Note: the PDK is modified. The flow below ran on ASAP7 with modified .lib files, in which the cells' delays, pin capacitances and power were randomly rescaled. The results are therefore not those of the original ASAP7. The other PDK files (.lef, .gds, wire RC) are unchanged.

===== config.mk =====
export PLATFORM = asap7
export DESIGN_NAME = alu_exec_unit_flat
export DESIGN_NICKNAME = d
export VERILOG_FILES = /design/src/rtl/alu_exec_unit_if.sv /design/src/rtl/alu_exec_unit.sv /design/src/flat_wrapper.sv
export SDC_FILE = /design/constraint.sdc
export NUM_CORES = 1
export LEC_CHECK = 0
export BUFFER_PORTS_ARGS = -buffer_cell BUFx2_ASAP7_75t_R
export CAP_MARGIN = 20
export CORE_UTILIZATION = 55
export CORNER = TC
export CTS_CLUSTER_DIAMETER = 30
export DETAILED_ROUTE_END_ITERATION = 7
export PLACE_DENSITY = 0.87
export SLEW_MARGIN = 20
export SYNTH_ARGS = -nofsm -noshare
export SYNTH_HDL_FRONTEND = slang
export SYNTH_SLANG_ARGS = --single-unit
export TC_NLDM_LIB_FILES = /design/modified/asap7sc7p5t_AO_RVT_TT_nldm_211120.lib /design/modified/asap7sc7p5t_INVBUF_RVT_TT_nldm_220122.lib /design/modified/asap7sc7p5t_OA_RVT_TT_nldm_211120.lib /design/modified/asap7sc7p5t_SIMPLE_RVT_TT_nldm_211120.lib /design/modified/asap7sc7p5t_SEQ_RVT_TT_nldm_220123.lib

===== constraint.sdc =====
# times in ps, capacitances in fF
create_clock -name CLK -period 1160 [get_ports CLK]
set_clock_uncertainty 10 [all_clocks]
set_input_delay 174 -clock CLK [delete_from_list [all_inputs] [get_ports CLK]]
set_output_delay 174 -clock CLK [all_outputs]
set_load 10 [all_outputs]

===== src/rtl/alu_exec_unit_if.sv =====
// Request/response bundle between the ALU control stage and the execute-stage ALU.
// The unit itself takes the slave view; the issuing stage takes the master view.
`timescale 1ns/1ps
interface alu_exec_unit_if #(
    parameter int DATA_WIDTH  = 64,
    parameter int SHAMT_WIDTH = 6
);
    logic                   InValid;
    logic                   InReady;
    logic [3:0]             ALUCtrlLine;
    logic [DATA_WIDTH-1:0]  A;
    logic [DATA_WIDTH-1:0]  B;
    logic [SHAMT_WIDTH-1:0] Shamt;
    logic                   OutValid;
    logic                   OutReady;
    logic [DATA_WIDTH-1:0]  Result;
    logic                   Zero;
    logic                   Negative;
    logic                   Carry;
    logic                   Overflow;
    logic                   IllegalOp;

    modport slave (
        input  InValid, ALUCtrlLine, A, B, Shamt, OutReady,
        output InReady, OutValid, Result, Zero, Negative, Carry, Overflow, IllegalOp
    );

    modport master (
        output InValid, ALUCtrlLine, A, B, Shamt, OutReady,
        input  InReady, OutValid, Result, Zero, Negative, Carry, Overflow, IllegalOp
    );
endinterface


===== src/rtl/alu_exec_unit.sv =====
// Handshaked LEGv8 execute-stage ALU: one-cycle logic/arithmetic ops, bit-serial
// shifts, registered result and NZCV flags held until the consumer takes them.
`timescale 1ns/1ps
module alu_exec_unit #(
    parameter int DATA_WIDTH  = 64,
    parameter int SHAMT_WIDTH = 6
) (
    input  logic           CLK,
    input  logic           RESET,
    alu_exec_unit_if.slave aluBus
);
    localparam int MSB = DATA_WIDTH - 1;

    localparam logic [3:0] OP_AND   = 4'd0;
    localparam logic [3:0] OP_OR    = 4'd1;
    localparam logic [3:0] OP_ADD   = 4'd2;
    localparam logic [3:0] OP_LSL   = 4'd3;
    localparam logic [3:0] OP_LSR   = 4'd4;
    localparam logic [3:0] OP_SUB   = 4'd6;
    localparam logic [3:0] OP_PASSB = 4'd7;
    localparam logic [3:0] OP_PASSX = 4'd8;

    localparam logic [1:0] IDLE  = 2'd0;
    localparam logic [1:0] SHIFT = 2'd1;
    localparam logic [1:0] DONE  = 2'd2;

    logic [1:0]             state;
    logic [DATA_WIDTH-1:0]  workReg;
    logic [SHAMT_WIDTH-1:0] counter;
    logic                   shiftLeft;

    logic [DATA_WIDTH-1:0]  resultReg;
    logic                   zeroReg;
    logic                   negativeReg;
    logic                   carryReg;
    logic                   overflowReg;
    logic                   illegalReg;

    logic                   accept;
    logic                   opIsShift;
    logic [DATA_WIDTH:0]    sumWide;
    logic [DATA_WIDTH:0]    diffWide;
    logic [DATA_WIDTH-1:0]  singleResult;
    logic                   singleCarry;
    logic                   singleOverflow;
    logic                   singleIllegal;
    logic [DATA_WIDTH-1:0]  shiftNext;
    logic                   shiftOut;

    // RESET gates InReady directly so nothing is accepted on a reset edge.
    assign aluBus.InReady   = (state == IDLE) && !RESET;
    assign aluBus.OutValid  = (state == DONE);
    assign aluBus.Result    = resultReg;
    assign aluBus.Zero      = zeroReg;
    assign aluBus.Negative  = negativeReg;
    assign aluBus.Carry     = carryReg;
    assign aluBus.Overflow  = overflowReg;
    assign aluBus.IllegalOp = illegalReg;

    assign accept    = aluBus.InValid && aluBus.InReady;
    assign opIsShift = (aluBus.ALUCtrlLine == OP_LSL) || (aluBus.ALUCtrlLine == OP_LSR);

    // Subtraction is A + ~B + 1, so the carry-out means "no borrow".
    assign sumWide  = {1'b0, aluBus.A} + {1'b0, aluBus.B};
    assign diffWide = {1'b0, aluBus.A} + {1'b0, ~aluBus.B} + {{DATA_WIDTH{1'b0}}, 1'b1};

    always_comb begin
        // NOTE: every output of a combinational block gets a default first so no
        // path through the case leaves it unassigned, which would infer a latch.
        singleResult   = '0;
        singleCarry    = 1'b0;
        singleOverflow = 1'b0;
        singleIllegal  = 1'b0;
        unique case (aluBus.ALUCtrlLine)
            OP_AND: singleResult = aluBus.A & aluBus.B;
            OP_OR:  singleResult = aluBus.A | aluBus.B;
            OP_ADD: begin
                singleResult   = sumWide[MSB:0];
                singleCarry    = sumWide[DATA_WIDTH];
                singleOverflow = (aluBus.A[MSB] == aluBus.B[MSB]) &&
                                 (sumWide[MSB] != aluBus.A[MSB]);
            end
            OP_SUB: begin
                singleResult   = diffWide[MSB:0];
                singleCarry    = diffWide[DATA_WIDTH];
                singleOverflow = (aluBus.A[MSB] != aluBus.B[MSB]) &&
                                 (diffWide[MSB] != aluBus.A[MSB]);
            end
            OP_PASSB, OP_PASSX: singleResult = aluBus.B;
            // Zero-distance shift completes immediately with A unchanged.
            OP_LSL, OP_LSR: singleResult = aluBus.A;
            default: singleIllegal = 1'b1;
        endcase
    end

    assign shiftNext = shiftLeft ? (workReg << 1) : (workReg >> 1);
    assign shiftOut  = shiftLeft ? workReg[MSB] : workReg[0];

    always_ff @(posedge CLK) begin
        // NOTE: state registers use non-blocking assignments so every register
        // samples the values from before this edge, independent of statement order.
        if (RESET) begin
            state       <= IDLE;
            workReg     <= '0;
            counter     <= '0;
            shiftLeft   <= 1'b0;
            resultReg   <= '0;
            zeroReg     <= 1'b0;
            negativeReg <= 1'b0;
            carryReg    <= 1'b0;
            overflowReg <= 1'b0;
            illegalReg  <= 1'b0;
        end else begin
            case (state)
                IDLE: begin
                    if (accept) begin
                        illegalReg <= singleIllegal;
                        if (opIsShift && (aluBus.Shamt != '0)) begin
                            state     <= SHIFT;
                            workReg   <= aluBus.A;
                            counter   <= aluBus.Shamt;
                            shiftLeft <= (aluBus.ALUCtrlLine == OP_LSL);
                        end else begin
                            state       <= DONE;
                            resultReg   <= singleResult;
                            zeroReg     <= (singleResult == '0);
                            negativeReg <= singleResult[MSB];
                            carryReg    <= singleCarry;
                            overflowReg <= singleOverflow;
                        end
                    end
                end
                SHIFT: begin
                    workReg <= shiftNext;
                    counter <= counter - SHAMT_WIDTH'(1);
                    // Result and flags are committed once, on the final step.
                    if (counter == SHAMT_WIDTH'(1)) begin
                        state       <= DONE;
                        resultReg   <= shiftNext;
                        zeroReg     <= (shiftNext == '0);
                        negativeReg <= shiftNext[MSB];
                        carryReg    <= shiftOut;
                        overflowReg <= 1'b0;
                    end
                end
                DONE: begin
                    if (aluBus.OutReady) begin
                        state <= IDLE;
                    end
                end
                default: state <= IDLE;
            endcase
        end
    end
endmodule


===== src/flat_wrapper.sv =====
// flat-port wrapper written by rule: the top's interface ports become plain ports
module alu_exec_unit_flat 
#(
    parameter int DATA_WIDTH  = 64,
    parameter int SHAMT_WIDTH = 6
)
  (CLK, RESET, aluBus_InValid, aluBus_ALUCtrlLine, aluBus_A, aluBus_B, aluBus_Shamt, aluBus_OutReady, aluBus_InReady, aluBus_OutValid, aluBus_Result, aluBus_Zero, aluBus_Negative, aluBus_Carry, aluBus_Overflow, aluBus_IllegalOp);
  alu_exec_unit_if #(.DATA_WIDTH(DATA_WIDTH), .SHAMT_WIDTH(SHAMT_WIDTH)) aluBus_i ();
  input  logic CLK;
  input  logic RESET;
  input wire logic [$bits(aluBus_i.InValid)-1:0] aluBus_InValid;
  input wire logic [$bits(aluBus_i.ALUCtrlLine)-1:0] aluBus_ALUCtrlLine;
  input wire logic [$bits(aluBus_i.A)-1:0] aluBus_A;
  input wire logic [$bits(aluBus_i.B)-1:0] aluBus_B;
  input wire logic [$bits(aluBus_i.Shamt)-1:0] aluBus_Shamt;
  input wire logic [$bits(aluBus_i.OutReady)-1:0] aluBus_OutReady;
  output wire logic [$bits(aluBus_i.InReady)-1:0] aluBus_InReady;
  output wire logic [$bits(aluBus_i.OutValid)-1:0] aluBus_OutValid;
  output wire logic [$bits(aluBus_i.Result)-1:0] aluBus_Result;
  output wire logic [$bits(aluBus_i.Zero)-1:0] aluBus_Zero;
  output wire logic [$bits(aluBus_i.Negative)-1:0] aluBus_Negative;
  output wire logic [$bits(aluBus_i.Carry)-1:0] aluBus_Carry;
  output wire logic [$bits(aluBus_i.Overflow)-1:0] aluBus_Overflow;
  output wire logic [$bits(aluBus_i.IllegalOp)-1:0] aluBus_IllegalOp;
  assign aluBus_i.InValid = aluBus_InValid;
  assign aluBus_i.ALUCtrlLine = aluBus_ALUCtrlLine;
  assign aluBus_i.A = aluBus_A;
  assign aluBus_i.B = aluBus_B;
  assign aluBus_i.Shamt = aluBus_Shamt;
  assign aluBus_i.OutReady = aluBus_OutReady;
  assign aluBus_InReady = aluBus_i.InReady;
  assign aluBus_OutValid = aluBus_i.OutValid;
  assign aluBus_Result = aluBus_i.Result;
  assign aluBus_Zero = aluBus_i.Zero;
  assign aluBus_Negative = aluBus_i.Negative;
  assign aluBus_Carry = aluBus_i.Carry;
  assign aluBus_Overflow = aluBus_i.Overflow;
  assign aluBus_IllegalOp = aluBus_i.IllegalOp;
  alu_exec_unit #(.DATA_WIDTH(DATA_WIDTH), .SHAMT_WIDTH(SHAMT_WIDTH)) u_core (.CLK(CLK), .RESET(RESET), .aluBus(aluBus_i));
endmodule

===== asap7_excerpts/config.mk =====
# Some lines of asap7/config.mk
# The design's config.mk overrides what is set with ?=.
export DONT_USE_CELLS          = *x1p*_ASAP7* *xp*_ASAP7*
export DONT_USE_CELLS          += SDF* ICG*
export IO_PLACER_H             ?= M4
export IO_PLACER_V             ?= M5
export MIN_ROUTING_LAYER       ?= M2
export MIN_CLK_ROUTING_LAYER   ?= M4
export MAX_ROUTING_LAYER       ?= M7

===== asap7_excerpts/tech.lef =====
# Some lines of asap7/lef/asap7_tech_1x_201209.lef
LAYER M1
  TYPE ROUTING ;
  DIRECTION VERTICAL ;
  PITCH 0.036 ;
  WIDTH 0.018 ;
END M1
LAYER M2
  TYPE ROUTING ;
  DIRECTION HORIZONTAL ;
  WIDTH 0.018 ;
  PITCH 0.045 0.036 ;
END M2
LAYER M3
  TYPE ROUTING ;
  DIRECTION VERTICAL ;
  PITCH 0.036 ;
  WIDTH 0.018 ;
END M3
LAYER M4
  TYPE ROUTING ;
  DIRECTION HORIZONTAL ;
  PITCH 0.048 ;
  WIDTH 0.024 ;
END M4
LAYER M5
  TYPE ROUTING ;
  DIRECTION VERTICAL ;
  PITCH 0.048 ;
  WIDTH 0.024 ;
END M5
LAYER M6
  TYPE ROUTING ;
  DIRECTION HORIZONTAL ;
  PITCH 0.064 ;
  WIDTH 0.032 ;
END M6
LAYER M7
  TYPE ROUTING ;
  DIRECTION VERTICAL ;
  PITCH 0.064 ;
  WIDTH 0.032 ;
  TYPE ROUTING ;
  DIRECTION VERTICAL ;
END M7
# Some lines of asap7/lef/asap7sc7p5t_28_R_1x_220121a.lef
SITE asap7sc7p5t
  CLASS CORE ;
  SIZE 0.054 BY 0.270 ;
END asap7sc7p5t

===== asap7_excerpts/setRC.tcl =====
# Some lines of asap7/setRC.tcl
# Resistance in kohm and capacitance in fF, per um of wire. Final timing uses extracted values instead.
set_layer_rc -layer M2 -resistance 4.62311E-02 -capacitance 1.84542E-01
set_layer_rc -layer M3 -resistance 3.63251E-02 -capacitance 1.53955E-01
set_layer_rc -layer M4 -resistance 2.03083E-02 -capacitance 1.89434E-01
set_layer_rc -layer M5 -resistance 1.93005E-02 -capacitance 1.71593E-01
set_layer_rc -layer M6 -resistance 1.18619E-02 -capacitance 1.76146E-01
set_layer_rc -layer M7 -resistance 1.25311E-02 -capacitance 1.47030E-01
set_wire_rc -signal -resistance 3.23151E-02 -capacitance 1.73323E-01
set_wire_rc -clock -resistance 5.13971E-02 -capacitance 1.44549E-01

===== asap7_excerpts/modified/cells.lib =====
/* modified .lib (not the original values) */
/* An excerpt, not the whole library; the values are the modified ones that the flow read. It holds,
   for a selection of cell families, the type with the most instances after synthesis (run 1). It
   also covers part of the worst setup path after layout (run 1). Some of that path's arcs have
   their delay table, with only the index points near the path's slews and loads. Where several
   tables fit an arc's edges, the slowest sets its delay; tables that set no delay on this path are
   left out. Further tables are examples, with their first few index points only. Units and nominal
   conditions, the same in each file, are given once. Other cells, attributes and tables are
   omitted. */
/* /design/modified/asap7sc7p5t_AO_RVT_TT_nldm_211120.lib (modified) */
library (asap7sc7p5t_AO_RVT_TT_nldm_211120) {
  delay_model : table_lookup;
  capacitive_load_unit (1,ff);
  leakage_power_unit : "1pW";
  time_unit : "1ps";
  voltage_unit : "1V";
  input_threshold_pct_fall : 50;
  input_threshold_pct_rise : 50;
  nom_voltage : 0.7;
  output_threshold_pct_fall : 50;
  output_threshold_pct_rise : 50;
  slew_lower_threshold_pct_fall : 10;
  slew_lower_threshold_pct_rise : 10;
  slew_upper_threshold_pct_fall : 90;
  slew_upper_threshold_pct_rise : 90;
  lu_table_template (delay_template_7x7_x1) {
    variable_1 : input_net_transition;
    variable_2 : total_output_net_capacitance;
  }
  power_lut_template (power_template_7x7_x1) {
    variable_1 : input_transition_time;
    variable_2 : total_output_net_capacitance;
  }
  cell (AO21x1_ASAP7_75t_R) {
    area : 0.08748;
    leakage_power () {
      value : 78.8665;
    }
    pin (Y) {
      direction : output;
      function : "(A1 * A2) + (B)";
      internal_power () {
        related_pin : "B";
        when : "(!A1 * !A2)";
        rise_power (power_template_7x7_x1) {
          index_1 ("5, 10");
          index_2 ("0.72, 1.44");
          values ( \
            "0.101072, 0.105126", \
            "0.096912, 0.100737" \
          );
        }
      }
    }
    pin (A1) {
      direction : input;
      capacitance : 0.639429;
    }
    pin (A2) {
      direction : input;
      capacitance : 0.655523;
    }
    pin (B) {
      direction : input;
      capacitance : 0.656348;
    }
  }
  cell (AO221x1_ASAP7_75t_R) {
    area : 0.1458;
    pin (Y) {
      direction : output;
      function : "(A1 * A2) + (B1 * B2) + (C)";
      timing () {
        related_pin : "C";
        timing_sense : positive_unate;
        timing_type : combinational;
        when : "(A1 * !A2 * B1 * !B2)";
        cell_fall (delay_template_7x7_x1) {
          index_1 ("40, 80, 160, 320");
          index_2 ("0.72, 1.44, 2.88");
          values ( \
            "42.681, 46.7622, 53.5064", \
            "51.0433, 55.3088, 62.3108", \
            "62.8356, 67.4292, 74.6902", \
            "79.3272, 84.3892, 92.19" \
          );
        }
      }
    }
    pin (A1) {
      direction : input;
      capacitance : 0.542696;
    }
    pin (A2) {
      direction : input;
      capacitance : 0.503247;
    }
    pin (B1) {
      direction : input;
      capacitance : 0.595511;
    }
    pin (B2) {
      direction : input;
      capacitance : 0.557697;
    }
    pin (C) {
      direction : input;
      capacitance : 0.553907;
    }
  }
}
/* /design/modified/asap7sc7p5t_INVBUF_RVT_TT_nldm_220122.lib (modified) */
library (asap7sc7p5t_INVBUF_RVT_TT_nldm_211120) {
  lu_table_template (delay_template_7x7_x1) {
    variable_1 : input_net_transition;
    variable_2 : total_output_net_capacitance;
  }
  cell (BUFx2_ASAP7_75t_R) {
    area : 0.0729;
    leakage_power () {
      value : 76.3986;
    }
    pin (Y) {
      direction : output;
      function : "A";
      timing () {
        related_pin : "A";
        timing_sense : positive_unate;
        timing_type : combinational;
        cell_rise (delay_template_7x7_x1) {
          index_1 ("5, 10");
          index_2 ("1.44, 2.88");
          values ( \
            "30.5076, 36.4806", \
            "33.71, 39.5575" \
          );
        }
      }
    }
    pin (A) {
      direction : input;
      capacitance : 0.544965;
    }
  }
  cell (INVx1_ASAP7_75t_R) {
    area : 0.04374;
    leakage_power () {
      value : 31.7185;
    }
    pin (Y) {
      direction : output;
      function : "!A";
      timing () {
        related_pin : "A";
        timing_sense : negative_unate;
        timing_type : combinational;
        cell_fall (delay_template_7x7_x1) {
          index_1 ("80, 160, 320");
          index_2 ("5.76, 11.52, 23.04");
          values ( \
            "74.9566, 108.178, 167.201", \
            "101.328, 146.485, 213.841", \
            "135.672, 198.238, 290.061" \
          );
        }
      }
    }
    pin (A) {
      direction : input;
      capacitance : 0.793508;
    }
  }
}
/* /design/modified/asap7sc7p5t_OA_RVT_TT_nldm_211120.lib (modified) */
library (asap7sc7p5t_OA_RVT_TT_nldm_211120) {
  lu_table_template (delay_template_7x7_x1) {
    variable_1 : input_net_transition;
    variable_2 : total_output_net_capacitance;
  }
  cell (OA211x2_ASAP7_75t_R) {
    area : 0.11664;
    leakage_power () {
      value : 91.8987;
    }
    pin (Y) {
      direction : output;
      function : "(A1 * B * C) + (A2 * B * C)";
      timing () {
        related_pin : "A1";
        timing_sense : positive_unate;
        timing_type : combinational;
        cell_rise (delay_template_7x7_x1) {
          index_1 ("5, 10");
          index_2 ("1.44, 2.88, 5.76");
          values ( \
            "39.5948, 45.8961, 56.4168", \
            "41.7155, 48.0247, 58.5329" \
          );
        }
      }
    }
    pin (A1) {
      direction : input;
      capacitance : 0.551544;
    }
    pin (A2) {
      direction : input;
      capacitance : 0.584106;
    }
    pin (B) {
      direction : input;
      capacitance : 0.445008;
    }
    pin (C) {
      direction : input;
      capacitance : 0.457033;
    }
  }
}
/* /design/modified/asap7sc7p5t_SIMPLE_RVT_TT_nldm_211120.lib (modified) */
library (asap7sc7p5t_SIMPLE_RVT_TT_nldm_211120) {
  lu_table_template (delay_template_7x7_x1) {
    variable_1 : input_net_transition;
    variable_2 : total_output_net_capacitance;
  }
  power_lut_template (power_template_7x7_x1) {
    variable_1 : input_transition_time;
    variable_2 : total_output_net_capacitance;
  }
  cell (AND2x2_ASAP7_75t_R) {
    area : 0.08748;
    leakage_power () {
      value : 137.803;
    }
    pin (Y) {
      direction : output;
      function : "(A * B)";
      timing () {
        related_pin : "B";
        timing_sense : positive_unate;
        timing_type : combinational;
        cell_fall (delay_template_7x7_x1) {
          index_1 ("80, 160, 320");
          index_2 ("23.04, 46.08");
          values ( \
            "88.6617, 131.318", \
            "104.417, 147.254", \
            "126.852, 169.509" \
          );
        }
      }
      internal_power () {
        related_pin : "B";
        rise_power (power_template_7x7_x1) {
          index_1 ("5, 10");
          index_2 ("1.44, 2.88, 5.76");
          values ( \
            "0.183852, 0.192175, 0.200698", \
            "0.180301, 0.188533, 0.197251" \
          );
        }
      }
    }
    pin (A) {
      direction : input;
      capacitance : 0.584824;
    }
    pin (B) {
      direction : input;
      capacitance : 0.63685;
    }
  }
  cell (MAJx2_ASAP7_75t_R) {
    area : 0.13122;
    leakage_power () {
      value : 182.876;
    }
    pin (Y) {
      direction : output;
      function : "(A * B) + (A * C) + (B * C)";
      timing () {
        related_pin : "A";
        timing_sense : positive_unate;
        timing_type : combinational;
        cell_rise (delay_template_7x7_x1) {
          index_1 ("5, 10, 20");
          index_2 ("1.44, 2.88, 5.76");
          values ( \
            "34.6723, 40.8248, 51.2713", \
            "37.0325, 43.1728, 53.6188", \
            "42.208, 48.3242, 58.7689" \
          );
        }
      }
    }
    pin (A) {
      direction : input;
      capacitance : 0.615547;
    }
    pin (B) {
      direction : input;
      capacitance : 1.16154;
    }
    pin (C) {
      direction : input;
      capacitance : 0.98778;
    }
  }
  cell (NAND2x1_ASAP7_75t_R) {
    area : 0.08748;
    leakage_power () {
      value : 46.5301;
    }
    pin (Y) {
      direction : output;
      function : "(!A) + (!B)";
      timing () {
        related_pin : "B";
        timing_sense : negative_unate;
        timing_type : combinational;
        cell_fall (delay_template_7x7_x1) {
          index_1 ("40, 80, 160");
          index_2 ("0.72, 1.44");
          values ( \
            "21.033, 27.5457", \
            "26.0492, 34.8623", \
            "31.4104, 43.3916" \
          );
        }
      }
    }
    pin (A) {
      direction : input;
      capacitance : 1.00008;
    }
    pin (B) {
      direction : input;
      capacitance : 1.00023;
    }
  }
  cell (NOR2x1_ASAP7_75t_R) {
    area : 0.08748;
    leakage_power () {
      value : 41.0314;
    }
    pin (Y) {
      direction : output;
      function : "(!A * !B)";
      timing () {
        related_pin : "A";
        timing_sense : negative_unate;
        timing_type : combinational;
        cell_rise (delay_template_7x7_x1) {
          index_1 ("5, 10, 20");
          index_2 ("0.72, 1.44");
          values ( \
            "19.4669, 25.3517", \
            "22.6207, 28.552", \
            "27.6281, 34.228" \
          );
        }
      }
    }
    pin (A) {
      direction : input;
      capacitance : 0.931265;
    }
    pin (B) {
      direction : input;
      capacitance : 0.945977;
    }
  }
  cell (OR2x2_ASAP7_75t_R) {
    area : 0.08748;
    leakage_power () {
      value : 135.167;
    }
    pin (Y) {
      direction : output;
      function : "(A) + (B)";
    }
    pin (A) {
      direction : input;
      capacitance : 0.633396;
    }
    pin (B) {
      direction : input;
      capacitance : 0.650955;
    }
  }
  cell (OR5x1_ASAP7_75t_R) {
    area : 0.11664;
    pin (Y) {
      direction : output;
      function : "(A) + (B) + (C) + (D) + (E)";
      timing () {
        related_pin : "E";
        timing_sense : positive_unate;
        timing_type : combinational;
        cell_fall (delay_template_7x7_x1) {
          index_1 ("20, 40");
          index_2 ("0.72, 1.44, 2.88, 5.76");
          values ( \
            "69.2332, 75.7055, 86.1157, 103.075", \
            "73.8529, 80.3448, 90.7404, 107.697" \
          );
        }
      }
    }
    pin (A) {
      direction : input;
      capacitance : 0.645826;
    }
    pin (B) {
      direction : input;
      capacitance : 0.587084;
    }
    pin (C) {
      direction : input;
      capacitance : 0.585008;
    }
    pin (D) {
      direction : input;
      capacitance : 0.585795;
    }
    pin (E) {
      direction : input;
      capacitance : 0.63243;
    }
  }
  cell (XNOR2x2_ASAP7_75t_R) {
    area : 0.16038;
    leakage_power () {
      value : 156.114;
    }
    pin (Y) {
      direction : output;
      function : "(A * B) + (!A * !B)";
      timing () {
        related_pin : "A";
        timing_sense : positive_unate;
        timing_type : combinational;
        when : "B";
        cell_rise (delay_template_7x7_x1) {
          index_1 ("5, 10, 20");
          index_2 ("1.44, 2.88, 5.76");
          values ( \
            "43.1241, 50.4019, 62.9002", \
            "45.3978, 52.6747, 65.1755", \
            "49.8251, 57.0778, 69.5321" \
          );
        }
      }
    }
    pin (A) {
      direction : input;
      capacitance : 1.02129;
    }
    pin (B) {
      direction : input;
      capacitance : 0.987365;
    }
  }
}
/* /design/modified/asap7sc7p5t_SEQ_RVT_TT_nldm_220123.lib (modified) */
library (asap7sc7p5t_SEQ_RVT_TT_nldm_220123) {
  lu_table_template (delay_template_7x7) {
    variable_1 : input_net_transition;
    variable_2 : total_output_net_capacitance;
  }
  power_lut_template (passive_power_template_7x1) {
    variable_1 : input_transition_time;
  }
  cell (DFFHQNx1_ASAP7_75t_R) {
    area : 0.2916;
    leakage_power () {
      value : 112.571;
    }
    pin (QN) {
      direction : output;
      function : "IQN";
      timing () {
        related_pin : "CLK";
        timing_sense : non_unate;
        timing_type : rising_edge;
        cell_rise (delay_template_7x7) {
          index_1 ("10, 20, 40");
          index_2 ("2.88, 5.76");
          values ( \
            "122.241, 148.72", \
            "128.726, 155.207", \
            "139.49, 165.962" \
          );
        }
      }
    }
    pin (CLK) {
      direction : input;
      capacitance : 0.640894;
      internal_power () {
        when : "(!D * !QN)";
        fall_power (passive_power_template_7x1) {
          index_1 ("5, 10, 20");
          values ( \
            "0.608267, 0.604629, 0.598376" \
          );
        }
      }
    }
    pin (D) {
      direction : input;
      capacitance : 0.75441;
    }
    ff (IQN,IQNN) {
      clocked_on : "CLK";
      next_state : "!D";
    }
  }
}

The following results are with the modified .lib, not the original.
[After elaboration in Yosys (flattened, before gate mapping)]
Index checks and enable logic that the tools add are counted.
Word-level totals
  flip-flop bits (word level): 142
  logic and storage cells: 94
  output and inout port bits: 71
  input bits: 142
Cells by class
  reduce and logical (&&, ||, !) cells: 21
  add/subtract/negate cells: 4
  equal/unequal tests: 19
  muxes and demuxes: 37
  bitwise operators: 3
Operators with widths (count)
  $mux W64: 6
  $pmux W64 S6: 1
  $pmux W64 S2: 2
  $add A64 B64 Y65: 2
  $logic_not A64 Y1: 2
  $add A65 B1 Y65 const B: 1
  $and A64 B64 Y64: 1
  $not A64 Y64: 1
  $or A64 B64 Y64: 1
  $mux W1: 14
  $eq A4 B3 Y1 const B: 3
  $mux W6: 2
  $pmux W1 S2: 6
  $pmux W6 S2: 1
  $reduce_and A3 Y1: 3
  $eq A4 B2 Y1 const B: 2
  $mux W2: 4
  $reduce_or A8 Y1: 1
  $eq A6 B1 Y1 const B: 1
  $ne A2 B2 Y1 const B: 3
  $pmux W2 S3: 1
  $reduce_bool A6 Y1: 1
  $sub A6 B1 Y6 const B: 1
  $logic_and A1 B1 Y1: 5
  other kinds (15): 19

[Logic depth before layout (Yosys ltp)]
Gate-level depths: netlist (run 1).
  depth after elaboration: 9
  gate-level depth with buffers: 17
  mapped depth without buffers: 16

[Worst setup path before layout (run 1)]
OpenSTA, ideal clock, no wires.
  kind: input -> register
  from: input aluBus_A[0]
  to: register u_core.zeroReg (netlist: u_core.aluBus.Zero)
  path slack: 73.3 ps
  required time: 1118.1 ps
  path buffers: 1
  arrival time: 1044.8 ps
  stages: 17
  library setup time: 31.9 ps
  cells stage by stage: BUFx2 -> INVx1 -> AND2x2 -> FAx1 -> MAJx2 -> OA211x2 -> OR5x2 -> AO33x2 -> OR3x2 -> AO21x1 -> AO221x1 -> AO222x2 -> OR4x1 -> OR4x1 -> OR5x1 -> OR4x1 -> AOI221x1
Between the ends
  word-level cells in the longest chain between the ends: 7
  elaborated cells between the ends (all ways): 10
  those cells by class: 3 x add/sub; 4 x mux; 2 x bitwise; 1 x reduce/logical
RTL lines
  from (decl): line flat_wrapper.sv:13  | input wire logic [$bits(aluBus_i.A)-1:0] aluBus_A;
  $add A64 B64 Y65: line alu_exec_unit.sv:65  | assign diffWide = {1'b0, aluBus.A} + {1'b0, ~aluBus.B} + {{DATA_WIDTH{1'b0}}, 1'b1};
  $add A65 B1 Y65: line alu_exec_unit.sv:65
  $pmux W64 S6 *: line alu_exec_unit.sv:74  | unique case (aluBus.ALUCtrlLine)
  $logic_not A64 Y1 *: line alu_exec_unit.sv:126  | zeroReg <= (singleResult == '0);
  $mux W1 *: line alu_exec_unit.sv:118  | if (opIsShift && (aluBus.Shamt != '0)) begin
  $mux W1 *: line alu_exec_unit.sv:116  | if (accept) begin
  $pmux W1 S2 *: line alu_exec_unit.sv:114  | case (state)
  to (signal assigned): line alu_exec_unit.sv:126
  to (signal assigned): line alu_exec_unit.sv:140  | zeroReg <= (shiftNext == '0);
  to (decl): line alu_exec_unit.sv:33  | logic zeroReg;
Every way passes the cells marked *; elsewhere a longest branch is shown, timed or not. The select of a mux whose other input is x is not followed.
A chain may end at the register's enable or synchronous reset.

[Final worst setup path (run 1)]
  from: register u_core.state[0]
  to: register u_core.zeroReg (netlist: u_core.aluBus.Zero)
Between the ends
  word-level cells in the longest chain between the ends: 5
  elaborated cells between the ends (all ways): 10
  those cells by class: 4 x eq/ne; 1 x mux; 5 x reduce/logical
RTL lines
  from (decl): line alu_exec_unit.sv:27  | logic [1:0] state;
  from (signal assigned): line alu_exec_unit.sv:103  | state <= IDLE;
  from (signal assigned): line alu_exec_unit.sv:119  | state <= SHIFT;
  from (signal assigned): line alu_exec_unit.sv:124  | state <= DONE;
  $logic_not A2 Y1: line alu_exec_unit.sv:51, alu_exec_unit.sv:114
  $logic_and A1 B1 Y1: line alu_exec_unit.sv:51  | assign aluBus.InReady = (state == IDLE) && !RESET;
  $logic_and A1 B1 Y1: line alu_exec_unit.sv:60  | assign accept = aluBus.InValid && aluBus.InReady;
  $ne A2 B1 Y1 (no line)
  $reduce_and A4 Y1 (no line)
Several ways; a longest one is shown, not always the timed one.

[Cells and area after synthesis (run 1), for the excerpt's cell types]
Instances and area
  AND2x2: count 452, total area 39.541 um^2
  AO21x1: count 410, total area 35.867 um^2
  BUFx2: count 205, total area 14.944 um^2
  INVx1: count 201, total area 8.792 um^2
  AO221x1: count 146, total area 21.287 um^2
  NAND2x1: count 143, total area 12.510 um^2
  DFFHQNx1: count 141, total area 41.116 um^2
  OA211x2: count 117, total area 13.647 um^2
  NOR2x1: count 101, total area 8.835 um^2
  MAJx2: count 100, total area 13.122 um^2
  XNOR2x2: count 80, total area 12.830 um^2
  OR2x2: count 58, total area 5.074 um^2
  OR5x1: count 8, total area 0.933 um^2
  types not in the excerpt (42): count 805, total area 101.593 um^2
  all cells: count 2967, total area 330.091 um^2

[Cell delays on the worst setup path of the routed design (run 1)]
Extracted parasitics: loads include the wires, and delays are computed at the effective capacitance, not at the whole load.
Start of the path
  kind: register -> register
  launch clock arrival: 149.2 ps
Arc by arc
  DFFHQNx1: pins CLK->QN, transitions rise->rise, wire delay to the input 0.0 ps, input transition 27.5 ps, fanout 6, load 5.40 fF, arc delay 155.6 ps, arrival at the output 304.8 ps
  INVx1: pins A->Y, transitions rise->fall, wire delay to the input 0.6 ps, input transition 118.4 ps, fanout 7, load 6.09 fF, arc delay 89.7 ps, arrival at the output 395.0 ps
  AND2x2: pins B->Y, transitions fall->fall, wire delay to the input 0.3 ps, input transition 107.1 ps, fanout 25, load 23.51 fF, arc delay 92.8 ps, arrival at the output 488.1 ps
  AO221x1: pins C->Y, transitions fall->fall, wire delay to the input 4.1 ps, input transition 105.1 ps, fanout 1, load 1.34 fF, arc delay 58.5 ps, arrival at the output 550.6 ps
  AOI21x1: pins B->Y, transitions fall->rise, wire delay to the input 0.1 ps, input transition 20.5 ps, fanout 2, load 1.94 fF, arc delay 22.6 ps, arrival at the output 573.3 ps
  NAND2x1: pins B->Y, transitions rise->fall, wire delay to the input 0.1 ps, input transition 42.7 ps, fanout 1, load 0.75 fF, arc delay 21.6 ps, arrival at the output 595.0 ps
  OR5x1: pins E->Y, transitions fall->fall, wire delay to the input 0.1 ps, input transition 24.6 ps, fanout 1, load 1.62 fF, arc delay 78.0 ps, arrival at the output 673.0 ps
  OR5x1: pins D->Y, transitions fall->fall, wire delay to the input 0.4 ps, input transition 33.2 ps, fanout 1, load 1.07 fF, arc delay 74.9 ps, arrival at the output 748.3 ps
  OR4x1: pins B->Y, transitions fall->fall, wire delay to the input 0.1 ps, input transition 26.7 ps, fanout 1, load 2.07 fF, arc delay 65.7 ps, arrival at the output 814.1 ps
  OR4x1: pins B->Y, transitions fall->fall, wire delay to the input 0.3 ps, input transition 34.8 ps, fanout 1, load 1.08 fF, arc delay 61.4 ps, arrival at the output 875.9 ps
  OR4x1: pins B->Y, transitions fall->fall, wire delay to the input 0.2 ps, input transition 23.9 ps, fanout 1, load 2.01 fF, arc delay 64.4 ps, arrival at the output 940.4 ps
  OR5x1: pins D->Y, transitions fall->fall, wire delay to the input 0.3 ps, input transition 33.8 ps, fanout 1, load 0.76 fF, arc delay 72.2 ps, arrival at the output 1013.0 ps
  OR4x1: pins D->Y, transitions fall->fall, wire delay to the input 0.0 ps, input transition 23.7 ps, fanout 1, load 1.15 fF, arc delay 60.9 ps, arrival at the output 1073.9 ps
  AOI221x1: pins B1->Y, transitions fall->rise, wire delay to the input 0.1 ps, input transition 24.6 ps, fanout 1, load 0.98 fF, arc delay 21.8 ps, arrival at the output 1095.8 ps
At the end point
  arrival time: 1095.9 ps
  required time: 1266.1 ps
  path slack: 170.2 ps

The following results are with the modified .lib, not the original.
==> results.cfg, run 1 <==
[yosys]
synth-main-ff-cell = DFFHQNx1_ASAP7_75t_R
post_synth.cell_area_avg_um2 = 0.111
synth_sequential_area_ratio_pct = 12.5
synth.largest_area_cell = DFFHQNx1_ASAP7_75t_R
post_synth_num_cell_types = 55
ys_seq_elements = 141
synth_top_cells_by_area = DFFHQNx1_ASAP7_75t_R 12%, AND2x2_ASAP7_75t_R 12%, AO21x1_ASAP7_75t_R 11%, AO221x1_ASAP7_75t_R 6.4%, BUFx2_ASAP7_75t_R 4.5%
post_synth_net_total = 3111
ys_warn_count = 1
synthMostInstantiatedCell = AND2x2_ASAP7_75t_R
syn_inst = 2967
async_sr_flop_fraction_pct = 0
ys_top_cells_by_count = 452 x AND2x2_ASAP7_75t_R, 410 x AO21x1_ASAP7_75t_R, 205 x BUFx2_ASAP7_75t_R, 201 x INVx1_ASAP7_75t_R, 146 x AO221x1_ASAP7_75t_R
synth_top_cell_area_share_pct = 12.5
syn_area_um2 = 330

[run]
drv_cap = 0

[floorplan]
rows = 90
initial_utilization_pct = 55.5
die_width_um = 26.5
num_io_pins = 213
die_h_um = 26.5
die-area_um2 = 702
fp.coreArea_um2 = 594

[setup_path]
required_ps = 1266
timing.critical_path.slowest_stage_cell = DFFHQNx1_ASAP7_75t_R
worst_setup_path_category = flip-flop to flip-flop
crit_path_frequent_cell = OR4x1_ASAP7_75t_R
worst_path_dominant_cell_family = simple AND/OR/NAND/NOR gates
cp.buffers_inverters = 1
crit_fanout = 25
crit_path_cell_trace = INVx1 > AND2x2 > AO221x1 > AOI21x1 > NAND2x1 > OR5x1 > OR5x1 > OR4x1 > OR4x1 > OR4x1 > OR5x1 > OR4x1 > AOI221x1
arrival_ps = 1096
worstSetupStartpointType = flip-flop
crit_path_end_kind = flip-flop
timing.critical_path.slowest_cell_delay_ps = 156

[drt]
routed_wl_mm = 10.6
routed_via_density = 9.74
drc = 0
final_antenna_net_count = 0
detailedRoute.firstPassIterationCount = 4
wl_per_cell_um = 3.31
dr.first_iter.drc_count = 1127
detailroute.via_count = 31200

[timing]
final_hold_viol_count = 0
timing_max_transition_violations_final = 0
setup_tns_ps = 0
transition_at_the_pin_with_the_smallest_max_transition_slack_ps = 245
fin_hold_ws_ps = 56.2
maxSlewHeadroom_pct = 23.3
achievable-frequency_mhz = 1010
min_period_ps = 990
rsz0062_at_grt = no
finalCritPeriodShare_pct = 85.3
setup-violations-final = 0

[place]
buffer_ports.inserted = 212
placement.cell_area_um2 = 338
globalplace.congestion = 0.724
hpwl_mm = 8.55
dp_cells = 3175

[cells_and_area]
final_layout_size_suffix_gt1_share_pct = 44.1
postLayoutCellArea_um2 = 347
area_delta_synth_final_pct = 5.13
diodes_inserted = 0
stdcell_count = 3207
final_core_utilization_pct = 58.4
final_net_count = 3159
fillerInstances = 3024

[cts]
clk_pin_slew_worst_paths_ps = 28
post_cts.resized_instances = 0
post_cts_hold_buffer_count = 0
cts_inserted_buffers = 17
cts_buffer_depth = 2
clockRootBuffer = BUFx8_ASAP7_75t_R
post-cts-setup-buffer-count = 0
cts_tree = built
cts_sinks = 141
clkLatencyLatePin_ps = 152
htree_num_levels = 4

[global_route]
globalRouteTotalUtil_pct = 17.3
via_count_of_the_first_global_routing_pass = 26100
grt_max_degree = 103
grt_first_pass_wirelength_mm = 15.2
grt_overflow = 0

[status]
run_status = finished, final reports clean

[pwr]
p_leak_nw = 208
powerDensity_nw_per_um2 = 2370
ir_drop_mv = 1.71

[hold_path]
worst_hold_path_type = primary input to flip-flop
cells by family (layout without fill, tap and decap cells):
family | Yosys count | count (layout) | synth area share [%]
compound gates | 1098 | 1098 | 39.6
simple gates | 1034 | 1034 | 28.3
buf+inv | 450 | 510 | 8.63
xor+xnor | 142 | 142 | 6.93
flops | 141 | 141 | 12.5
fa+ha+maj | 102 | 102 | 4.10
state kept, by name, indices dropped and copies added (netlist names):
signal and flops:
u_core.aluBus.Carry 1, u_core.aluBus.IllegalOp 1, u_core.aluBus.Overflow 1, u_core.aluBus.Result 64, u_core.aluBus.Zero 1, u_core.counter 6, u_core.shiftLeft 1, u_core.state 2
u_core.workReg 64
placed cells by master (no fill, tap or decap), types with 33 or more instances in the layout:
cell	netlist	routed
BUFx2_ASAP7_75t_R	205	211
AOI21x1_ASAP7_75t_R	62	62
AO21x1_ASAP7_75t_R	410	409
INVx1_ASAP7_75t_R	201	198
AND3x1_ASAP7_75t_R	112	112
AO22x1_ASAP7_75t_R	33	33
XOR2x2_ASAP7_75t_R	54	54
AND4x1_ASAP7_75t_R	64	64
NAND2x1_ASAP7_75t_R	143	143
BUFx3_ASAP7_75t_R	22	48
OR2x2_ASAP7_75t_R	58	58
MAJx2_ASAP7_75t_R	100	100
OA211x2_ASAP7_75t_R	117	117
AND2x2_ASAP7_75t_R	452	452
AO32x1_ASAP7_75t_R	39	38
DFFHQNx1_ASAP7_75t_R	141	140
AO221x1_ASAP7_75t_R	146	146
NOR2x1_ASAP7_75t_R	101	101
XNOR2x2_ASAP7_75t_R	80	80
AOI211x1_ASAP7_75t_R	47	47
OAI21x1_ASAP7_75t_R	48	48
OA21x2_ASAP7_75t_R	89	89
OR3x1_ASAP7_75t_R	47	47
power breakdown:
part	switching (mW)	internal, mW	total [mW]	leakage [nW]
Clock	0.0861	0.160	0.246	7.33
Sequential	0.00652	0.164	0.171	15.3
Combinational	0.211	0.194	0.405	185
final timing paths:
kind | to | cells past startpoint | slack, ps | start
worst max-delay path | u_core.aluBus.Zero$_SDFFE_PP0P_ | 13 | 170 | u_core.state[0]$_SDFFE_PP0P_
worst min-delay path | u_core.state[1]$_SDFFE_PP0P_ | 3 | 56 | aluBus_OutReady
worst max register to register | u_core.aluBus.Zero$_SDFFE_PP0P_ | 13 | 170 | u_core.state[0]$_SDFFE_PP0P_
worst min register to register | u_core.workReg[21]$_SDFFE_PP0P_ | 1 | 106 | u_core.workReg[21]$_SDFFE_PP0P_
worst min-delay path, delay by kind of cell:
kind | cells | cell delay, ps
buffers and inverters | 1 | 25
and+or+nand+nor | 1 | 30
AOI/OAI and AO/OA | 1 | 15
stage by stage:
step                      power, mW  worst slack [ps]
final                         0.822               170
after global routing          0.833               158
after CTS                     0.812               185
after detailed placement      0.572              51.8
after global placement        0.570              55.6
after floorplan               0.519              73.3
final cells by class:
class                      instances  area, um2  share of cell area, %
multi-input combinational       2376        261                   75.1
sequential                       141       41.1                   11.9
timing repair buffer             275       22.5                   6.48
inverter                         204       9.07                   2.61
clock buffer                      22       7.49                   2.16
tap                              180       5.25                   1.51
clock inverter                     9       1.04                  0.298
metal layers:
metal	vias up	part of all wire, %	global-route usage, %	wire length [um]
M2	16000	28	38.9	3020
M4	520	22	8.16	2290
M5	36	5.5	5.41	581
M3	3844	44	32.3	4690
M7	-	0.047	0.0478	5
M6	8	0.43	0.133	46
M1	10900	-	-	-
Note: power is estimated with default switching activity, not from simulation.
==> run 2, diff against run 1 <==
--- a/config.mk
+++ b/config.mk
@@ -5,13 +5,14 @@
 export SDC_FILE = /design/constraint.sdc
 export NUM_CORES = 1
 export LEC_CHECK = 0
+export ABC_AREA = 1
 export BUFFER_PORTS_ARGS = -buffer_cell BUFx2_ASAP7_75t_R
 export CAP_MARGIN = 20
-export CORE_UTILIZATION = 55
+export CORE_UTILIZATION = 36
 export CORNER = TC
 export CTS_CLUSTER_DIAMETER = 30
 export DETAILED_ROUTE_END_ITERATION = 7
-export PLACE_DENSITY = 0.87
+export PLACE_DENSITY = 0.65
 export SLEW_MARGIN = 20
 export SYNTH_ARGS = -nofsm -noshare
 export SYNTH_HDL_FRONTEND = slang
The following results are with the modified .lib, not the original.
==> run 2 against run 1 <==
  * Critical path depth up 2
  * Global-route usage is 4.3 points lower
  * Combinational power decreased by 2%
  * First-iteration DRC count decreased by 42%
  * Synthesized cell count is 19% higher
  * Largest power group unchanged
  * Register-to-register slack improved by 190 ps
  * Clock power hardly changed
  * Setup slack improved by 160 ps
  * Final area is 8.3% higher
==> results.cfg, run 2 <==
[status]
run_status = finished, final reports clean

[cts]
clkLatencyLatePin_ps = 157
cts_buffer_depth = 2
cts_tree = built
cts_inserted_buffers = 17
post_cts.resized_instances = 0
post_cts_hold_buffer_count = 0
clk_pin_slew_worst_paths_ps = 27
htree_num_levels = 4
post-cts-setup-buffer-count = 0
cts_sinks = 141
clockRootBuffer = BUFx8_ASAP7_75t_R

[hold_path]
hold_start = RESET
worst_hold_path_type = primary input to flip-flop

[drt]
detailroute.via_count = 32000
detailedRoute.firstPassIterationCount = 4
routed_wl_mm = 12.4
final_antenna_net_count = 0
routed_via_density = 8.13
dr.first_iter.drc_count = 652
drc = 0
wl_per_cell_um = 3.15

[cells_and_area]
final_net_count = 3777
final_layout_size_suffix_gt1_share_pct = 37.9
layout_common_cells = 748 x AND2x2_ASAP7_75t_R, 513 x AO21x1_ASAP7_75t_R, 390 x AOI21x1_ASAP7_75t_R
area_delta_synth_final_pct = 6.50
final_core_utilization_pct = 38.7
stdcell_count = 3934
diodes_inserted = 0
final_common_cell = AND2x2_ASAP7_75t_R

[global_route]
grt_overflow = 0
grt_first_pass_wirelength_mm = 17.3
via_count_of_the_first_global_routing_pass = 27800
globalRouteTotalUtil_pct = 13.0
grt_max_degree = 90

[pwr]
p_leak_nw = 237
powerDensity_nw_per_um2 = 2150
ir_drop_mv = 1.64

[yosys]
ys_warn_count = 1
syn_inst = 3518
synth.largest_area_cell = AND2x2_ASAP7_75t_R
synth_top_cell_area_share_pct = 18.5
syn_area_um2 = 353
post_synth_net_total = 3662
synth_sequential_area_ratio_pct = 11.7
synth_top_cells_by_area = AND2x2_ASAP7_75t_R 19%, AOI21x1_ASAP7_75t_R 13%, AO21x1_ASAP7_75t_R 13%, DFFHQNx1_ASAP7_75t_R 12%, NAND2x1_ASAP7_75t_R 8.5%
synthMostInstantiatedCell = AND2x2_ASAP7_75t_R
post_synth_num_cell_types = 44
async_sr_flop_fraction_pct = 0
ys_seq_elements = 141
post_synth.cell_area_avg_um2 = 0.100
synth-main-ff-cell = DFFHQNx1_ASAP7_75t_R
ys_top_cells_by_count = 748 x AND2x2_ASAP7_75t_R, 514 x AO21x1_ASAP7_75t_R, 390 x AOI21x1_ASAP7_75t_R, 373 x INVx1_ASAP7_75t_R, 343 x NAND2x1_ASAP7_75t_R

[timing]
timing_max_transition_violations_final = 0
rsz0062_at_grt = no
fin_hold_ws_ps = 57.8
min_period_ps = 826
transition_at_the_pin_with_the_smallest_max_transition_slack_ps = 235
finalCritPeriodShare_pct = 71.2
setup-violations-final = 0
maxSlewHeadroom_pct = 26.4
setup_tns_ps = 0
final_hold_viol_count = 0
achievable-frequency_mhz = 1210

[run]
drv_cap = 0

[setup_path]
worst_setup_path_endpoint = u_core.aluBus.Zero$_SDFFE_PP0P_
critical_path.reg2reg.endpoint = u_core.aluBus.Result[38]$_SDFFE_PP0P_
reg2reg_from = u_core.state[0]$_SDFFE_PP0P_
r2r_setup_slack_ps = 356
arrival_ps = 929
worst_setup_path_category = primary input to flip-flop
required_ps = 1263
crit_path_start = aluBus_ALUCtrlLine[1]
crit_path_end_kind = flip-flop
reg2reg_depth = 11
worstSetupStartpointType = primary input
crit_fanout = 28

[place]
dp_cells = 3900
globalplace.congestion = 0.684
buffer_ports.inserted = 212
hpwl_mm = 10.6

[floorplan]
die_width_um = 33.3
fp.coreArea_um2 = 971
die_h_um = 33.3
rows = 115
die-area_um2 = 1110
initial_utilization_pct = 36.3
num_io_pins = 213
## run 2: per-layer routing
layer | track usage [%] | up-vias | wire length [um]
M3 | 25.3 | 2592 | 5700
M2 | 29.8 | 17100 | 4210
M5 | 3.97 | 6 | 585
M6 | 0 | 0 | 4
M4 | 4.20 | 310 | 1880
M1 | - | 11900 | -
M7 | 0 | - | 0
## run 2: area by class of cell
class                   count  area (um2)
multi-input cells        2823         280
clock inverters            10       0.919
fillers                  5223         595
well taps                 288        8.40
flip-flops and latches    141        41.1
clock buffers              22        7.26
repair buffers            240        19.1
inverters                 410        18.7
## run 2: cell families (layout without fill, tap and decap cells)
group,after synthesis,in the layout,synth area share (%)
and+or+nand+nor,1449,1449,37.5
AOI/OAI and AO/OA,1315,1315,39.5
buffers and inverters,554,682,8.94
DFF,141,141,11.7
adders and majority gates,37,37,1.42
xor gates and xnor gates,22,22,1.01
## run 2: how the worst min path moves through the flow
stage                     cells past startpoint                               endpoint
final                                         2  u_core.aluBus.Result[51]$_SDFFE_PP0P_
after global routing                          2  u_core.aluBus.Result[51]$_SDFFE_PP0P_
after CTS                                     2  u_core.aluBus.Result[51]$_SDFFE_PP0P_
after detailed placement                      2  u_core.aluBus.Result[35]$_SDFFE_PP0P_
after global placement                        2  u_core.aluBus.Result[35]$_SDFFE_PP0P_
after floorplan                               2        u_core.aluBus.Zero$_SDFFE_PP0P_
## run 2: power breakdown
| part | leakage, nW | internal, mW | switching [mW] | total (mW) |
|---|---|---|---|---|
| Clock | 7.18 | 0.156 | 0.0870 | 0.243 |
| Sequential | 15.3 | 0.164 | 0.00582 | 0.170 |
| Combinational | 214 | 0.163 | 0.234 | 0.397 |
| Total | 237 | 0.482 | 0.327 | 0.810 |
## run 2: worst max-delay path, stage by stage
cell	delay, ps
BUFx2_ASAP7_75t_R	38
INVx1_ASAP7_75t_R	37
NOR2x1_ASAP7_75t_R	43
AND2x2_ASAP7_75t_R	89
INVx3_ASAP7_75t_R	139
BUFx6f_ASAP7_75t_R	111
AOI21x1_ASAP7_75t_R	33
NAND2x1_ASAP7_75t_R	35
AND2x2_ASAP7_75t_R	35
AND2x2_ASAP7_75t_R	26
AND3x1_ASAP7_75t_R	27
AND2x2_ASAP7_75t_R	24
AND3x1_ASAP7_75t_R	29
NAND2x1_ASAP7_75t_R	19
AOI21x1_ASAP7_75t_R	18
## run 2: through the flow
stage	power [mW]	setup slack, ps	area, um2
floorplan	0.504	358	353
global placement	0.565	217	367
detailed placement	0.567	210	367
CTS	0.804	359	375
global route	0.826	323	376
finish	0.810	334	376
==> run 3, diff against run 2 <==
==> constraint.sdc (replaced) <==
# times in ps, capacitances in fF
create_clock -name CLK -period 790 [get_ports CLK]
set_clock_uncertainty 10 [all_clocks]
set_input_delay 118.5 -clock CLK [delete_from_list [all_inputs] [get_ports CLK]]
set_output_delay 118.5 -clock CLK [all_outputs]
set_load 10 [all_outputs]
The following results are with the modified .lib, not the original.
==> run 3 against run 2 <==
  * Count of clock-buffer cells in the layout increased by 7
  * Global-route usage increased by 0.39 points
  * Register-to-register slack got worse by 280 ps
  * Final cell count increased by 7.0%
  * Via count increased by 3.7%
  * Setup slack got worse by 260 ps
  * Critical path type is now flip-flop to flip-flop
  * Highest routed layer unchanged
==> results.cfg, run 3 (synthesis gave the netlist of run 2 again) <==
[drt]
routed_wl_mm = 12.7
wl_per_cell_um = 3.02
detailroute.via_count = 33200
final_antenna_net_count = 0
drc = 0
routed_via_density = 7.89
dr.first_iter.drc_count = 586
detailedRoute.firstPassIterationCount = 6

[setup_path]
worst_path_dominant_cell_family = buffers and inverters
worst_setup_path_category = flip-flop to flip-flop
reg2reg_depth = 10
crit_path_cell_trace = INVx1 > AND2x2 > INVx3 > AO21x1 > INVx1 > OR2x2 > AO21x2 > BUFx3 > NOR2x1 > AOI21x1
timing.critical_path.slowest_stage_cell = DFFHQNx1_ASAP7_75t_R
crit_fanout = 44
timing.critical_path.slowest_cell_delay_ps = 135
critical_path_cell_count = 10
worstSetupStartpointType = flip-flop
crit_path_end_kind = flip-flop
r2r_setup_slack_ps = 76
cp.buffers_inverters = 4
crit_path_frequent_cell = INVx1_ASAP7_75t_R
arrival_ps = 840
required_ps = 916

[pwr]
ir_drop_mv = 1.81
powerDensity_nw_per_um2 = 2920
power_mw = 1.17
p_leak_nw = 254

[cts]
htree_num_levels = 4
clk_pin_slew_worst_paths_ps = 32
clkLatencyLatePin_ps = 172
cts_inserted_buffers = 25
cts_tree = built
cts_buffer_depth = 3
clockRootBuffer = BUFx8_ASAP7_75t_R
post_cts.resized_instances = 0
cts_sinks = 141

[cells_and_area]
final_common_cell = AND2x2_ASAP7_75t_R
final_layout_size_suffix_gt1_share_pct = 42.2
diodes_inserted = 0
final_net_count = 4059
final_core_utilization_pct = 41.1
area_delta_synth_final_pct = 13.1
layout_common_cells = 748 x AND2x2_ASAP7_75t_R, 513 x AO21x1_ASAP7_75t_R, 390 x AOI21x1_ASAP7_75t_R
stdcell_count = 4209
fillerInstances = 5346

[place]
globalplace.congestion = 0.681
hpwl_mm = 11.1
buffer_ports.inserted = 212
dp_cells = 4175
placement.setup.worst_slack_ps = -24.9

[global_route]
grt_first_pass_wirelength_mm = 17.8
grt_max_degree = 90
globalRouteTotalUtil_pct = 13.4
via_count_of_the_first_global_routing_pass = 29100
grt_overflow = 0

[timing]
finalCritPeriodShare_pct = 90.4
setup-violations-final = 0
achievable-frequency_mhz = 1400
setup_tns_ps = 0
min_period_ps = 714
rsz0062_at_grt = no
final.setup.worst_slack_ps = 75.9
maxSlewHeadroom_pct = 18.6
final_hold_viol_count = 0
transition_at_the_pin_with_the_smallest_max_transition_slack_ps = 260
timing_max_transition_violations_final = 0

[floorplan]
rows = 115
die_width_um = 33.3
initial_utilization_pct = 36.3
fp.coreArea_um2 = 971
die_h_um = 33.3
num_io_pins = 213
die-area_um2 = 1110

[status]
run_status = finished, final reports clean

[hold_path]
number_of_stages_on_the_worst_hold_path = 3
worst_hold_path_type = primary input to flip-flop

[run]
drv_cap = 0
run 3: area by class of cell:
type	count	area, um2	area share (%)
Inverter	410	18.7	4.69
Clock inverter	4	0.321	0.0804
Clock buffer	29	6.24	1.56
Timing Repair Buffer	514	44.1	11.0
Sequential cell	141	41.1	10.3
Multi-Input combinational cell	2823	280	70.2
Tap cell	288	8.40	2.10
run 3: path summary, 6_finish.rpt:
check / start / endpoint
max: u_core.state[0]$_SDFFE_PP0P_ / u_core.aluBus.Zero$_SDFFE_PP0P_
min: aluBus_Shamt[4] / u_core.counter[4]$_SDFFE_PP0P_
max reg2reg: u_core.state[0]$_SDFFE_PP0P_ / u_core.aluBus.Zero$_SDFFE_PP0P_
min reg2reg: u_core.aluBus.Result[63]$_SDFFE_PP0P_ / u_core.aluBus.Result[63]$_SDFFE_PP0P_
run 3: per-layer routing:
| layer | wire [um] | track usage (%) | vias up | part of all wire, % |
|---|---|---|---|---|
| M5 | 622 | 4.14 | 6 | 4.9 |
| M7 | 0 | 0 | - | 0 |
| M2 | 4110 | 28.9 | 17600 | 32 |
| M4 | 2150 | 6.09 | 383 | 17 |
| M3 | 5820 | 26.2 | 2663 | 46 |
| M6 | 2 | 0 | 0 | 0.016 |
| M1 | - | - | 12500 | - |
run 3: what timing repair did:
item,in CTS,in global routing
hold endpoints to repair,1,0
setup buffers,0,0
hold buffers,1,0
run 3: where the power goes:
group          switching [mW]  internal, mW  total (mW)  leakage (nW)
Combinational           0.355         0.277       0.633           233
Clock                   0.107         0.177       0.285          5.36
Sequential            0.00855         0.241       0.249          15.3
run 3: worst reg2reg max path, stage by stage, from the launching register on:
cell	delay (ps)
DFFHQNx1_ASAP7_75t_R	135
INVx1_ASAP7_75t_R	53
AND2x2_ASAP7_75t_R	78
INVx3_ASAP7_75t_R	27
AO21x1_ASAP7_75t_R	31
INVx1_ASAP7_75t_R	23
OR2x2_ASAP7_75t_R	37
AO21x2_ASAP7_75t_R	26
BUFx3_ASAP7_75t_R	123
NOR2x1_ASAP7_75t_R	115
AOI21x1_ASAP7_75t_R	27
run 3: metrics by stage:
stage	hold WS, ps	instance area, um2
after floorplan	104	353
after global placement	117	393
after detailed placement	116	393
final	11.1	399
after global routing	2.74	399
after CTS	6.53	399
